This design was run with modified .lib files in place of the original ASAP7 PDK's. Gate delays, capacitances and power were changed (see the excerpt below), so these are not the results of the original ASAP7. The PDK's .lef, .gds and wire RC files are unchanged.

===== config.mk =====
export PLATFORM = asap7
export DESIGN_NAME = rtr_lar_pipe
export DESIGN_NICKNAME = d
export VERILOG_FILES = /design/src/rtl/rtr_lar_pipe.sv
export SDC_FILE = /design/constraint.sdc
export NUM_CORES = 1
export LEC_CHECK = 0
export BUFFER_PORTS_ARGS = -buffer_cell BUFx2_ASAP7_75t_R
export CORE_MARGIN = 1
export CORE_UTILIZATION = 25
export CORNER = TC
export CTS_CLUSTER_SIZE = 12
export DETAILED_ROUTE_END_ITERATION = 7
export PLACE_DENSITY = 0.43
export SYNTH_ARGS = -nofsm -noshare
export SYNTH_HDL_FRONTEND = slang
export SYNTH_SLANG_ARGS = --single-unit
export TC_NLDM_LIB_FILES = /design/modified/asap7sc7p5t_AO_RVT_TT_nldm_211120.lib /design/modified/asap7sc7p5t_INVBUF_RVT_TT_nldm_220122.lib /design/modified/asap7sc7p5t_OA_RVT_TT_nldm_211120.lib /design/modified/asap7sc7p5t_SIMPLE_RVT_TT_nldm_211120.lib /design/modified/asap7sc7p5t_SEQ_RVT_TT_nldm_220123.lib

===== constraint.sdc =====
# times in ps, capacitances in fF
create_clock -name clk -period 530 [get_ports clk]
set_clock_uncertainty 20 [all_clocks]
set_input_delay 53 -clock clk [delete_from_list [all_inputs] [get_ports clk]]
set_output_delay 53 -clock clk [all_outputs]
set_load 10 [all_outputs]

===== src/rtl/rtr_lar_pipe.sv =====
// Lookahead routing stage for a phased dimension-order mesh router, followed by a
// two-entry (output + skid) elastic buffer. Define RTR_LAR_PIPE_CHECK_EN to add the
// packet framing checker that drives error.
// Layout: dimension d of an address sits at [d*dim_addr_width +: dim_addr_width];
// dest_info holds class c at [c*router_addr_width +: router_addr_width], node address on top.
module rtr_lar_pipe #(
  parameter int num_resource_classes = 2,
  parameter int num_routers_per_dim  = 4,
  parameter int num_dimensions       = 2,
  parameter int num_nodes_per_router = 1,
  localparam int dim_addr_width    = $clog2(num_routers_per_dim),
  localparam int router_addr_width = num_dimensions * dim_addr_width,
  localparam int node_addr_width   = $clog2(num_nodes_per_router),
  localparam int num_ports         = 2 * num_dimensions + num_nodes_per_router,
  localparam int dest_info_width   = num_resource_classes * router_addr_width + node_addr_width,
  localparam int lar_info_width    = $clog2(num_ports) + $clog2(num_resource_classes)
) (
  input  logic                         clk,
  input  logic                         reset,
  input  logic [router_addr_width-1:0] router_address,
  input  logic                         in_valid,
  output logic                         in_ready,
  input  logic                         in_head,
  input  logic                         in_tail,
  input  logic [dest_info_width-1:0]   in_dest_info,
  input  logic [lar_info_width-1:0]    in_lar_info,
  output logic                         out_valid,
  input  logic                         out_ready,
  output logic                         out_head,
  output logic                         out_tail,
  output logic [dest_info_width-1:0]   out_dest_info,
  output logic [lar_info_width-1:0]    out_lar_info,
  output logic                         error
);

  localparam int port_width      = $clog2(num_ports);
  localparam int rc_width        = $clog2(num_resource_classes);
  localparam int node_width_safe = (node_addr_width > 0) ? node_addr_width : 1;

  typedef logic [port_width-1:0]        port_t;
  typedef logic [rc_width-1:0]          rc_t;
  typedef logic [router_addr_width-1:0] addr_t;
  typedef logic [dim_addr_width-1:0]    dim_t;

  typedef struct packed {
    logic                       head;
    logic                       tail;
    logic [dest_info_width-1:0] dest;
    logic [lar_info_width-1:0]  lar;
  } flit_t;

  function automatic addr_t class_dest(input logic [dest_info_width-1:0] info, input rc_t rc);
    class_dest = '0;
    for (int c = 0; c < num_resource_classes; c++) begin
      if (rc == rc_t'(c))
        class_dest = info[c*router_addr_width +: router_addr_width];
    end
  endfunction

  logic [node_width_safe-1:0] node_addr;

  generate
    if (node_addr_width > 0) begin : g_node
      assign node_addr = in_dest_info[dest_info_width-1 -: node_addr_width];
    end else begin : g_no_node
      assign node_addr = '0;
    end
  endgenerate

  // ---- p0: next-hop address and lookahead route of the incoming flit ----
  port_t                     route_in;
  port_t                     route_p0;
  rc_t                       rc_in;
  rc_t                       rc_p0;
  addr_t                     next_addr;
  addr_t                     dest_p0;
  logic                      found;
  logic [lar_info_width-1:0] lar_p0;

  always_comb begin
    route_in  = in_lar_info[lar_info_width-1 -: port_width];
    rc_in     = in_lar_info[rc_width-1:0];
    next_addr = router_address;
    for (int d = 0; d < num_dimensions; d++) begin
      if (route_in == port_t'(2*d))
        next_addr[d*dim_addr_width +: dim_addr_width] =
          router_address[d*dim_addr_width +: dim_addr_width] - dim_t'(1);
      else if (route_in == port_t'(2*d+1))
        next_addr[d*dim_addr_width +: dim_addr_width] =
          router_address[d*dim_addr_width +: dim_addr_width] + dim_t'(1);
    end

    // Reaching an intermediate class destination moves the flit to the next phase.
    rc_p0   = rc_in;
    dest_p0 = class_dest(in_dest_info, rc_in);
    if (next_addr == dest_p0 && rc_in < rc_t'(num_resource_classes-1)) begin
      rc_p0   = rc_in + rc_t'(1);
      dest_p0 = class_dest(in_dest_info, rc_p0);
    end

    route_p0 = port_t'(2*num_dimensions) + port_t'(node_addr);
    found    = 1'b0;
    for (int d = 0; d < num_dimensions; d++) begin
      if (!found && next_addr[d*dim_addr_width +: dim_addr_width] !=
                    dest_p0[d*dim_addr_width +: dim_addr_width]) begin
        found    = 1'b1;
        route_p0 = port_t'(2*d) + port_t'(dest_p0[d*dim_addr_width +: dim_addr_width] >
                                           next_addr[d*dim_addr_width +: dim_addr_width]);
      end
    end

    lar_p0 = in_head ? {route_p0, rc_p0} : in_lar_info;
  end

  // ---- p1: output register with skid register behind it ----
  flit_t in_flit;
  flit_t flit_p1;
  flit_t skid_p1;
  logic  vld_p1;
  logic  skid_vld_p1;
  logic  rdy_p1;
  logic  accept;
  logic  drain;
  logic  load_out;

  assign in_flit  = {in_head, in_tail, in_dest_info, lar_p0};
  assign accept   = in_valid & rdy_p1;
  assign drain    = vld_p1 & out_ready;
  assign load_out = ~vld_p1 | drain;

  always_ff @(posedge clk) begin
    if (reset) begin
      vld_p1      <= 1'b0;
      skid_vld_p1 <= 1'b0;
      rdy_p1      <= 1'b0;
      flit_p1     <= '0;
      skid_p1     <= '0;
    end else if (skid_vld_p1) begin
      // in_ready is low here, so nothing new can arrive while the skid drains.
      if (load_out) begin
        flit_p1     <= skid_p1;
        vld_p1      <= 1'b1;
        skid_vld_p1 <= 1'b0;
      end
      rdy_p1 <= load_out;
    end else if (accept) begin
      if (load_out) begin
        flit_p1 <= in_flit;
        vld_p1  <= 1'b1;
        rdy_p1  <= 1'b1;
      end else begin
        skid_p1     <= in_flit;
        skid_vld_p1 <= 1'b1;
        rdy_p1      <= 1'b0;
      end
    end else begin
      if (drain)
        vld_p1 <= 1'b0;
      rdy_p1 <= 1'b1;
    end
  end

  assign in_ready      = rdy_p1;
  assign out_valid     = vld_p1;
  assign out_head      = flit_p1.head;
  assign out_tail      = flit_p1.tail;
  assign out_dest_info = flit_p1.dest;
  assign out_lar_info  = flit_p1.lar;

`ifdef RTR_LAR_PIPE_CHECK_EN
  typedef enum logic {IDLE, PKT} frame_state_t;

  frame_state_t state;
  frame_state_t state_next;
  logic         err_next;
  logic         err_p1;

  always_ff @(posedge clk) begin
    if (reset) begin
      state  <= IDLE;
      err_p1 <= 1'b0;
    end else begin
      state  <= state_next;
      err_p1 <= err_next;
    end
  end

  // A head inside a packet is flagged, then treated as the start of a new packet.
  always_comb begin
    state_next = state;
    err_next   = 1'b0;
    if (accept) begin
      case (state)
        IDLE: begin
          if (in_head)
            state_next = in_tail ? IDLE : PKT;
          else
            err_next = 1'b1;
        end
        PKT: begin
          if (in_head) begin
            err_next   = 1'b1;
            state_next = in_tail ? IDLE : PKT;
          end else if (in_tail) begin
            state_next = IDLE;
          end
        end
      endcase
    end
  end

  assign error = err_p1;
`else
  assign error = 1'b0;
`endif

endmodule

===== asap7_excerpts/config.mk =====
# Excerpt of asap7/config.mk
# The design's config.mk overrides what is set with ?=.
export DONT_USE_CELLS          = *x1p*_ASAP7* *xp*_ASAP7*
export DONT_USE_CELLS          += SDF* ICG*
export PLACE_DENSITY ?= 0.60
export MIN_ROUTING_LAYER       ?= M2
export MIN_CLK_ROUTING_LAYER   ?= M4
export MAX_ROUTING_LAYER       ?= M7

===== asap7_excerpts/tech.lef =====
# Excerpt of asap7/lef/asap7_tech_1x_201209.lef
LAYER M1
  TYPE ROUTING ;
  DIRECTION VERTICAL ;
  PITCH 0.036 ;
  WIDTH 0.018 ;
END M1
LAYER M2
  TYPE ROUTING ;
  DIRECTION HORIZONTAL ;
  WIDTH 0.018 ;
  PITCH 0.045 0.036 ;
END M2
LAYER M3
  TYPE ROUTING ;
  DIRECTION VERTICAL ;
  PITCH 0.036 ;
  WIDTH 0.018 ;
END M3
LAYER M4
  TYPE ROUTING ;
  DIRECTION HORIZONTAL ;
  PITCH 0.048 ;
  WIDTH 0.024 ;
END M4
LAYER M5
  TYPE ROUTING ;
  DIRECTION VERTICAL ;
  PITCH 0.048 ;
  WIDTH 0.024 ;
END M5
LAYER M6
  TYPE ROUTING ;
  DIRECTION HORIZONTAL ;
  PITCH 0.064 ;
  WIDTH 0.032 ;
END M6
LAYER M7
  TYPE ROUTING ;
  DIRECTION VERTICAL ;
  PITCH 0.064 ;
  WIDTH 0.032 ;
  TYPE ROUTING ;
  DIRECTION VERTICAL ;
END M7
# Excerpt of asap7/lef/asap7sc7p5t_28_R_1x_220121a.lef
SITE asap7sc7p5t
  CLASS CORE ;
  SIZE 0.054 BY 0.270 ;
END asap7sc7p5t

===== asap7_excerpts/setRC.tcl =====
# Excerpt of asap7/setRC.tcl
# kohm/um and fF/um, for estimates until the routed wires are extracted.
set_layer_rc -layer M2 -resistance 4.62311E-02 -capacitance 1.84542E-01
set_layer_rc -layer M3 -resistance 3.63251E-02 -capacitance 1.53955E-01
set_layer_rc -layer M4 -resistance 2.03083E-02 -capacitance 1.89434E-01
set_layer_rc -layer M5 -resistance 1.93005E-02 -capacitance 1.71593E-01
set_layer_rc -layer M6 -resistance 1.18619E-02 -capacitance 1.76146E-01
set_layer_rc -layer M7 -resistance 1.25311E-02 -capacitance 1.47030E-01
set_wire_rc -signal -resistance 3.23151E-02 -capacitance 1.73323E-01
set_wire_rc -clock -resistance 5.13971E-02 -capacitance 1.44549E-01

===== asap7_excerpts/modified/cells.lib =====
/* modified .lib (not the original values) */
/* Excerpt of the modified library that the flow read. Cells: for some kinds of gate, the type with
   the most total area after synthesis. Some cells of the worst setup path after synthesis are
   included. Delay tables are given for some arcs of that path, cut to the rows and columns near its
   slews and loads. Of an arc's conditions, only those that set its delay on the path are kept.
   Further tables are examples, with their first few index points only. Units and nominal
   conditions, the same in each file, are given once. Other cells, attributes and tables are
   omitted. */
/* /design/modified/asap7sc7p5t_AO_RVT_TT_nldm_211120.lib (modified) */
library (asap7sc7p5t_AO_RVT_TT_nldm_211120) {
  delay_model : table_lookup;
  capacitive_load_unit (1,ff);
  leakage_power_unit : "1pW";
  time_unit : "1ps";
  voltage_unit : "1V";
  input_threshold_pct_fall : 50;
  input_threshold_pct_rise : 50;
  nom_voltage : 0.7;
  output_threshold_pct_fall : 50;
  output_threshold_pct_rise : 50;
  slew_lower_threshold_pct_fall : 10;
  slew_lower_threshold_pct_rise : 10;
  slew_upper_threshold_pct_fall : 90;
  slew_upper_threshold_pct_rise : 90;
  lu_table_template (delay_template_7x7_x1) {
    variable_1 : input_net_transition;
    variable_2 : total_output_net_capacitance;
  }
  power_lut_template (power_template_7x7_x1) {
    variable_1 : input_transition_time;
    variable_2 : total_output_net_capacitance;
  }
  cell (AOI211x1_ASAP7_75t_R) {
    area : 0.17496;
    leakage_power () {
      value : 128.513;
    }
    pin (Y) {
      direction : output;
      function : "(!A1 * !B * !C) + (!A2 * !B * !C)";
      max_capacitance : 46.08;
      timing () {
        related_pin : "B";
        timing_sense : negative_unate;
        timing_type : combinational;
        when : "(!A1 * A2 * !C)";
        cell_rise (delay_template_7x7_x1) {
          index_1 ("10, 20");
          index_2 ("0.72, 1.44");
          values ( \
            "24.8591, 32.3297", \
            "29.2126, 36.7664" \
          );
        }
      }
      internal_power () {
        related_pin : "C";
        when : "(!A1 * !A2 * !B)";
        rise_power (power_template_7x7_x1) {
          index_1 ("5, 10");
          index_2 ("0.72, 1.44");
          values ( \
            "0.257714, 0.261096", \
            "0.251411, 0.254675" \
          );
        }
      }
    }
    pin (A1) {
      direction : input;
      capacitance : 0.706363;
    }
    pin (A2) {
      direction : input;
      capacitance : 0.77835;
    }
    pin (B) {
      direction : input;
      capacitance : 0.757378;
    }
    pin (C) {
      direction : input;
      capacitance : 0.829203;
    }
  }
}
/* /design/modified/asap7sc7p5t_INVBUF_RVT_TT_nldm_220122.lib (modified) */
library (asap7sc7p5t_INVBUF_RVT_TT_nldm_211120) {
  lu_table_template (delay_template_7x7_x1) {
    variable_1 : input_net_transition;
    variable_2 : total_output_net_capacitance;
  }
  cell (BUFx2_ASAP7_75t_R) {
    area : 0.0729;
    leakage_power () {
      value : 195.089;
    }
    pin (Y) {
      direction : output;
      function : "A";
      max_capacitance : 92.16;
    }
    pin (A) {
      direction : input;
      capacitance : 0.42208;
    }
  }
  cell (BUFx6f_ASAP7_75t_R) {
    area : 0.1458;
    pin (Y) {
      direction : output;
      function : "A";
      max_capacitance : 184.32;
      timing () {
        related_pin : "A";
        timing_sense : positive_unate;
        timing_type : combinational;
        cell_fall (delay_template_7x7_x1) {
          index_1 ("10, 20, 40");
          index_2 ("2.88, 5.76, 11.52");
          values ( \
            "17.1552, 19.3381, 22.9925", \
            "20.6226, 22.7745, 26.4293", \
            "26.4555, 28.7142, 32.496" \
          );
        }
      }
    }
    pin (A) {
      direction : input;
      capacitance : 0.950267;
    }
  }
  cell (INVx1_ASAP7_75t_R) {
    area : 0.04374;
    leakage_power () {
      value : 92.5974;
    }
    pin (Y) {
      direction : output;
      function : "!A";
      max_capacitance : 46.08;
      timing () {
        related_pin : "A";
        timing_sense : negative_unate;
        timing_type : combinational;
        cell_rise (delay_template_7x7_x1) {
          index_1 ("5, 10, 20");
          index_2 ("0.72, 1.44, 2.88");
          values ( \
            "7.73601, 11.0222, 17.4446", \
            "9.74328, 13.0098, 19.3904", \
            "12.9844, 17.1008, 23.7044" \
          );
        }
      }
    }
    pin (A) {
      direction : input;
      capacitance : 0.440149;
    }
  }
}
/* /design/modified/asap7sc7p5t_OA_RVT_TT_nldm_211120.lib (modified) */
library (asap7sc7p5t_OA_RVT_TT_nldm_211120) {
  lu_table_template (delay_template_7x7_x1) {
    variable_1 : input_net_transition;
    variable_2 : total_output_net_capacitance;
  }
  power_lut_template (power_template_7x7_x1) {
    variable_1 : input_transition_time;
    variable_2 : total_output_net_capacitance;
  }
  cell (OA211x2_ASAP7_75t_R) {
    area : 0.11664;
    leakage_power () {
      value : 164.784;
    }
    pin (Y) {
      direction : output;
      function : "(A1 * B * C) + (A2 * B * C)";
      max_capacitance : 92.16;
      timing () {
        related_pin : "A1";
        timing_sense : positive_unate;
        timing_type : combinational;
        cell_fall (delay_template_7x7_x1) {
          index_1 ("10, 20");
          index_2 ("1.44, 2.88");
          values ( \
            "40.4716, 45.3078", \
            "43.3529, 48.2148" \
          );
        }
      }
      internal_power () {
        related_pin : "C";
        when : "(!A1 * A2 * B)";
        rise_power (power_template_7x7_x1) {
          index_1 ("5, 10, 20");
          index_2 ("1.44, 2.88, 5.76");
          values ( \
            "0.151434, 0.156409, 0.162764", \
            "0.149848, 0.154934, 0.161726", \
            "0.148719, 0.153415, 0.159798" \
          );
        }
      }
    }
    pin (A1) {
      direction : input;
      capacitance : 0.488092;
    }
    pin (A2) {
      direction : input;
      capacitance : 0.516908;
    }
    pin (B) {
      direction : input;
      capacitance : 0.393812;
    }
    pin (C) {
      direction : input;
      capacitance : 0.404454;
    }
  }
}
/* /design/modified/asap7sc7p5t_SIMPLE_RVT_TT_nldm_211120.lib (modified) */
library (asap7sc7p5t_SIMPLE_RVT_TT_nldm_211120) {
  lu_table_template (delay_template_7x7_x1) {
    variable_1 : input_net_transition;
    variable_2 : total_output_net_capacitance;
  }
  cell (AND3x1_ASAP7_75t_R) {
    area : 0.08748;
    leakage_power () {
      value : 109.828;
    }
    pin (Y) {
      direction : output;
      function : "(A * B * C)";
      max_capacitance : 46.08;
      timing () {
        related_pin : "A";
        timing_sense : positive_unate;
        timing_type : combinational;
        cell_fall (delay_template_7x7_x1) {
          index_1 ("20, 40, 80");
          index_2 ("0.72, 1.44, 2.88");
          values ( \
            "22.1729, 25.3037, 31.0283", \
            "27.5383, 30.8117, 36.6836", \
            "34.8337, 38.3279, 44.3347" \
          );
        }
      }
    }
    pin (A) {
      direction : input;
      capacitance : 0.483599;
    }
    pin (B) {
      direction : input;
      capacitance : 0.453472;
    }
    pin (C) {
      direction : input;
      capacitance : 0.452878;
    }
  }
  cell (NAND2x1_ASAP7_75t_R) {
    area : 0.08748;
    leakage_power () {
      value : 124.993;
    }
    pin (Y) {
      direction : output;
      function : "(!A) + (!B)";
      max_capacitance : 46.08;
      timing () {
        related_pin : "A";
        timing_sense : negative_unate;
        timing_type : combinational;
        cell_rise (delay_template_7x7_x1) {
          index_1 ("5, 10");
          index_2 ("0.72, 1.44, 2.88");
          values ( \
            "13.9053, 17.8773, 25.6246", \
            "16.2039, 20.3064, 28.0277" \
          );
        }
      }
    }
    pin (A) {
      direction : input;
      capacitance : 0.950576;
    }
    pin (B) {
      direction : input;
      capacitance : 0.950718;
    }
  }
  cell (NOR3x1_ASAP7_75t_R) {
    area : 0.16038;
    leakage_power () {
      value : 127.413;
    }
    pin (Y) {
      direction : output;
      function : "(!A * !B * !C)";
      max_capacitance : 46.08;
      timing () {
        related_pin : "C";
        timing_sense : negative_unate;
        timing_type : combinational;
        cell_fall (delay_template_7x7_x1) {
          index_1 ("20, 40, 80");
          index_2 ("0.72, 1.44, 2.88");
          values ( \
            "26.1361, 30.1911, 37.8254", \
            "35.2298, 40.2073, 48.8986", \
            "48.0258, 54.814, 66.1631" \
          );
        }
      }
    }
    pin (A) {
      direction : input;
      capacitance : 1.07899;
    }
    pin (B) {
      direction : input;
      capacitance : 1.04813;
    }
    pin (C) {
      direction : input;
      capacitance : 1.01286;
    }
  }
  cell (OR2x2_ASAP7_75t_R) {
    area : 0.08748;
    leakage_power () {
      value : 283.852;
    }
    pin (Y) {
      direction : output;
      function : "(A) + (B)";
      max_capacitance : 92.16;
    }
    pin (A) {
      direction : input;
      capacitance : 0.395239;
    }
    pin (B) {
      direction : input;
      capacitance : 0.406196;
    }
  }
  cell (OR5x1_ASAP7_75t_R) {
    area : 0.11664;
    pin (Y) {
      direction : output;
      function : "(A) + (B) + (C) + (D) + (E)";
      max_capacitance : 46.08;
      timing () {
        related_pin : "D";
        timing_sense : positive_unate;
        timing_type : combinational;
        cell_fall (delay_template_7x7_x1) {
          index_1 ("5, 10");
          index_2 ("0.72, 1.44");
          values ( \
            "47.8192, 52.6563", \
            "49.0337, 53.8955" \
          );
        }
      }
    }
    pin (A) {
      direction : input;
      capacitance : 0.402996;
    }
    pin (B) {
      direction : input;
      capacitance : 0.36634;
    }
    pin (C) {
      direction : input;
      capacitance : 0.365045;
    }
    pin (D) {
      direction : input;
      capacitance : 0.365536;
    }
    pin (E) {
      direction : input;
      capacitance : 0.394636;
    }
  }
  cell (TIELOx1_ASAP7_75t_R) {
    area : 0.04374;
    leakage_power () {
      value : 2.96351;
    }
    pin (L) {
      direction : output;
      function : "0";
    }
  }
  cell (XOR2x2_ASAP7_75t_R) {
    area : 0.16038;
    leakage_power () {
      value : 346.978;
    }
    pin (Y) {
      direction : output;
      function : "(A * !B) + (!A * B)";
      max_capacitance : 92.16;
      timing () {
        related_pin : "A";
        timing_sense : positive_unate;
        timing_type : combinational;
        when : "!B";
        cell_rise (delay_template_7x7_x1) {
          index_1 ("5, 10, 20");
          index_2 ("1.44, 2.88");
          values ( \
            "24.6371, 28.8155", \
            "25.9273, 30.1028", \
            "28.3196, 32.4756" \
          );
        }
      }
    }
    pin (A) {
      direction : input;
      capacitance : 0.764295;
    }
    pin (B) {
      direction : input;
      capacitance : 0.806786;
    }
  }
}
/* /design/modified/asap7sc7p5t_SEQ_RVT_TT_nldm_220123.lib (modified) */
library (asap7sc7p5t_SEQ_RVT_TT_nldm_220123) {
  lu_table_template (delay_template_7x7) {
    variable_1 : input_net_transition;
    variable_2 : total_output_net_capacitance;
  }
  power_lut_template (passive_power_template_7x1) {
    variable_1 : input_transition_time;
  }
  cell (DFFHQNx1_ASAP7_75t_R) {
    area : 0.2916;
    leakage_power () {
      value : 438.798;
    }
    pin (QN) {
      direction : output;
      function : "IQN";
      max_capacitance : 46.08;
      timing () {
        related_pin : "CLK";
        timing_sense : non_unate;
        timing_type : rising_edge;
        cell_rise (delay_template_7x7) {
          index_1 ("5, 10");
          index_2 ("0.72, 1.44");
          values ( \
            "63.2956, 69.874", \
            "65.6253, 72.2111" \
          );
        }
      }
    }
    pin (CLK) {
      direction : input;
      capacitance : 0.441504;
      internal_power () {
        when : "(!D * !QN)";
        fall_power (passive_power_template_7x1) {
          index_1 ("5, 10, 20");
          values ( \
            "0.418901, 0.416396, 0.412089" \
          );
        }
      }
    }
    pin (D) {
      direction : input;
      capacitance : 0.519704;
    }
    ff (IQN,IQNN) {
      clocked_on : "CLK";
      next_state : "!D";
    }
  }
}

# results with the modified .lib
Use of the excerpt's cells after synthesis
- cells by type (library cell ; count ; total area (µm²)):
    DFFHQNx1 ; 31 ; 9.040
    OA211x2 ; 33 ; 3.849
    AOI211x1 ; 13 ; 2.274
    NAND2x1 ; 24 ; 2.100
    INVx1 ; 33 ; 1.443
    BUFx2 ; 13 ; 0.948
    OR2x2 ; 9 ; 0.787
    NOR3x1 ; 4 ; 0.642
    AND3x1 ; 6 ; 0.525
    XOR2x2 ; 3 ; 0.481
    BUFx6f ; 2 ; 0.292
    OR5x1 ; 2 ; 0.233
    TIELOx1 ; 1 ; 0.044
    types not in the excerpt (24) ; 63 ; 7.130
    total ; 237 ; 29.787

Slew, load and delay along the worst setup path after synthesis
No wires, ideal clock.
- kind: in2reg
- arrival at the input port: 53.0 ps
- arcs (library cell ; timing arc ; transitions ; input transition (ps) ; fanout ; load capacitance (fF) ; cell delay (ps)):
    BUFx12f ; A->Y ; fall->fall ; 0.0 ; 10 ; 7.82 ; 14.8
    AND2x4 ; B->Y ; fall->fall ; 9.6 ; 1 ; 0.49 ; 20.2
    AO21x2 ; B->Y ; fall->fall ; 6.9 ; 3 ; 1.95 ; 47.4
    AND3x1 ; A->Y ; fall->fall ; 22.9 ; 1 ; 0.37 ; 21.4
    OR5x1 ; D->Y ; fall->fall ; 7.8 ; 1 ; 0.95 ; 50.0
    BUFx6f ; A->Y ; fall->fall ; 19.2 ; 10 ; 5.32 ; 22.2
    OA211x2 ; A1->Y ; fall->fall ; 10.5 ; 1 ; 0.76 ; 38.3
    AOI211x1 ; B->Y ; fall->rise ; 16.3 ; 2 ; 1.40 ; 34.7
    NOR3x1 ; C->Y ; rise->fall ; 50.0 ; 2 ; 1.01 ; 40.6
    OR4x1 ; C->Y ; fall->fall ; 39.5 ; 1 ; 0.40 ; 43.8
    AO33x2 ; B2->Y ; fall->fall ; 12.8 ; 1 ; 0.95 ; 70.0
    BUFx6f ; A->Y ; fall->fall ; 25.0 ; 1 ; 0.52 ; 20.3
- data arrival time: 476.7 ps
- required time: 503.4 ps
- slack: 26.6 ps

# results with the modified .lib
==> flow_summary.toml <==
[run_status]
status = "finished, final reports clean"

[worst_setup_path]
rr_startpoint = "skid_vld_p1"
r2r_end = "skid_p1[0]"
crit_required_ps = 552
critical_path_class = "input port to flop"
crit_path_max_incr_delay_ps = 69
path_cells = "BUFx2, OR2x6, OR3x1, AND3x1, OR5x1, AO21x1, AOI21x1, NOR3x1, OR4x1, AO33x2"
crit_slowest_cell = "OR5x1"
ff2ff_setup_slack_ps = 122
endpoint_kind = "flop"
r2r_cells = 5
crit_fanout = 7
arrival_ps = 496
start_kind = "input port"

[detailed_routing]
wire_per_inst_um = 1.860
drc_errors = 0
routed_wl_um = 649
dr_wl_m3_um = 270
vias_per_cell = 6.158
ant_nets = 0
first_pass_iters = 4
vias = 2149
routed-wl-m4_um = 45
drt_iter0_drc = 58
wl_m2_um = 315

[cells_and_area]
final_cell_mix = "37 x BUFx2, 34 x INVx1, 33 x OA211x2"
final_common_cell = "BUFx2"
final_nets = 292
syn2layout_area_growth_pct = 15.17
diodes = 0
drive_gt1_share_pct = 43.87

[yosys]
synth.avg_cell_area_um2 = 0.1257
syn_area_um2 = 29.79
synth_top_area_share_pct = 30.35
syn_inst = 237
async_flop_share_pct = 0
synthTopCellsByArea = "DFFHQNx1 30%, OA211x2 13%, AOI211x1 7.6%, NAND2x1 7.0%, INVx1 4.8%"
synth.net_count = 259
synthFlopType = "DFFHQNx1"
yosysUniqueCellTypes = 37
seq_area_frac_synth_pct = 30.35
synth_seq_cells = 31
yosys.area.top_type = "DFFHQNx1"
ys_warn_count = 1

[clock_tree]
cts.sinks = 31
cts_tree = "done"
cts_buffers = 5
cts_hold_buffers = 0
clk_latency_ps = 50
cts_root_buf = "BUFx4"
postCtsSetupBuffers = 0
ctsResizeCount = 0
clk_pin_slew_ps = 17
clock_path_buffers = 2
htreeDepth = 2

[global_route]
grt_pass1_vias = 1984
grt_pass1_wl_um = 1031
grt_usage_pct = 4.867
grt.overflow.total = 0
grt_max_degree = 20

[floorplanning]
die_area_um2 = 166.8
placementRows = 40
fp.dieH_um = 12.92
ios = 39
core_region_area_um2 = 117.2
chipWidth_um = 12.92
initial_utilization_pct = 25.41

[placed_design]
portBuffers = 37
dp_hpwl_um = 504.1
place.gp.congestion = 0.5503

[min_path]
hp-class = "input port to flop"
worstHoldStart = "in_tail"
holdPathEnd = "skid_p1[12]"
hold_depth = 2

[power]
p_leak_nw = 41.53
vdd_ir_drop_max_uv = 2099
p_per_area_nw_per_um2 = 4275

[timing]
tns_ps = 0
setup_violations = 0
slew_headroom_pct = 50.07
hold_slack_ps = 18.76
slew_violations = 0
layout_min_cycle_time_ps = 474.1
fmax_ghz = 2.109
finalCritPeriodShare_pct = 89.45
rsz0062_at_grt = "no"
tightest_slew_ps = 159.8
hold_viol = 0

[job]
drv_cap = 0
-- critical path: cells and delay by family --
| kind | cells | cell delay [ps] |
|---|---|---|
| compound gates | 3 | 161 |
| buf+inv | 1 | 21 |
| simple gates | 6 | 259 |
-- flip-flops by register name (all words and copies together), names as in the netlist --
signal and count:
skid_vld_p1 1, out_lar_info 4, out_dest_info 8, in_ready 1
out_head 1, out_valid 1, skid_p1 14, out_tail 1
-- per-stage QoR --
| step | cells | power [mW] | worst slack (ps) | cell area [µm²] | util (%) |
|---|---|---|---|---|---|
| 2_1_floorplan | 237 | 0.09858 | 26.64 | 29.79 | - |
| 3_3_place_gp | 343 | 0.1084 | 5.731 | 33.75 | 28.79 |
| 3_5_place_dp | 343 | 0.1083 | 0.4052 | 33.75 | 28.79 |
| 4_1_cts | 349 | 0.1485 | 54.65 | 34.31 | 29.27 |
| 5_1_grt | 349 | 0.1530 | 40.97 | 34.31 | 29.27 |
| 6_report | 349 | 0.1467 | 55.94 | 34.31 | 29.27 |
-- cells in the mapped netlist, types with 2 or more instances --
library cell	instances
OR4x1	3
OR4x2	4
OA211x2	33
OR3x1	4
DFFHQNx1	31
BUFx2	13
OR2x2	9
AND2x2	4
OR5x1	2
AND2x4	2
AND3x1	6
NAND3x1	2
AOI21x1	5
OAI21x1	3
XOR2x2	3
AO21x1	9
NOR2x1	6
INVx1	33
NAND2x1	24
BUFx6f	2
AOI211x1	13
OA21x2	8
NOR3x1	4
-- metal layers --
layer  GRT usage (%)  vias to the layer above  share of wire [%]
M7                 0                        -                  0
M6                 0                        0                  0
M5             1.590                        0                2.9
M4             1.659                       17                6.9
M3             8.119                       92                 42
M2             12.65                     1153                 49
M1                 -                      887                  -
-- final cells by class --
class                           instances  area [µm²]
Sequential cell                        31       9.040
Clock inverter                          1     0.04374
Clock buffer                            5      0.5103
Fill cell                             585       82.92
Multi-Input combinational cell        154       17.55
Tap cell                               80       2.333
Tie cell                                1     0.04374
Inverter                               34       1.560
Timing Repair Buffer                   43       3.222
-- power by group --
group | leakage, nW | internal, mW | switching (mW)
Combinational | 27.5 | 0.0212 | 0.0294
Sequential | 13.2 | 0.0536 | 0.00171
Clock | 0.900 | 0.0206 | 0.0201
-- worst max-delay path by stage --
stage,startpoint,cells after the start,end
after floorplan,in_lar_info[0],12,out_lar_info[1]
after CTS,in_lar_info[3],10,out_lar_info[1]
after detailed placement,in_lar_info[3],10,out_lar_info[1]
after global placement,in_lar_info[3],10,out_lar_info[1]
after global routing,in_lar_info[3],10,out_lar_info[1]
final,in_lar_info[3],10,out_lar_info[1]
-- cell families after synthesis --
logic type	count (synthesis)	share of synthesized area, %
simple gates	73	24.47
buf+inv	51	10.57
flops	31	30.35
compound gates	76	31.72
xor+xnor	5	2.741
other cells	1	0.1468
Note: power is estimated with default switching activity, not from simulation.
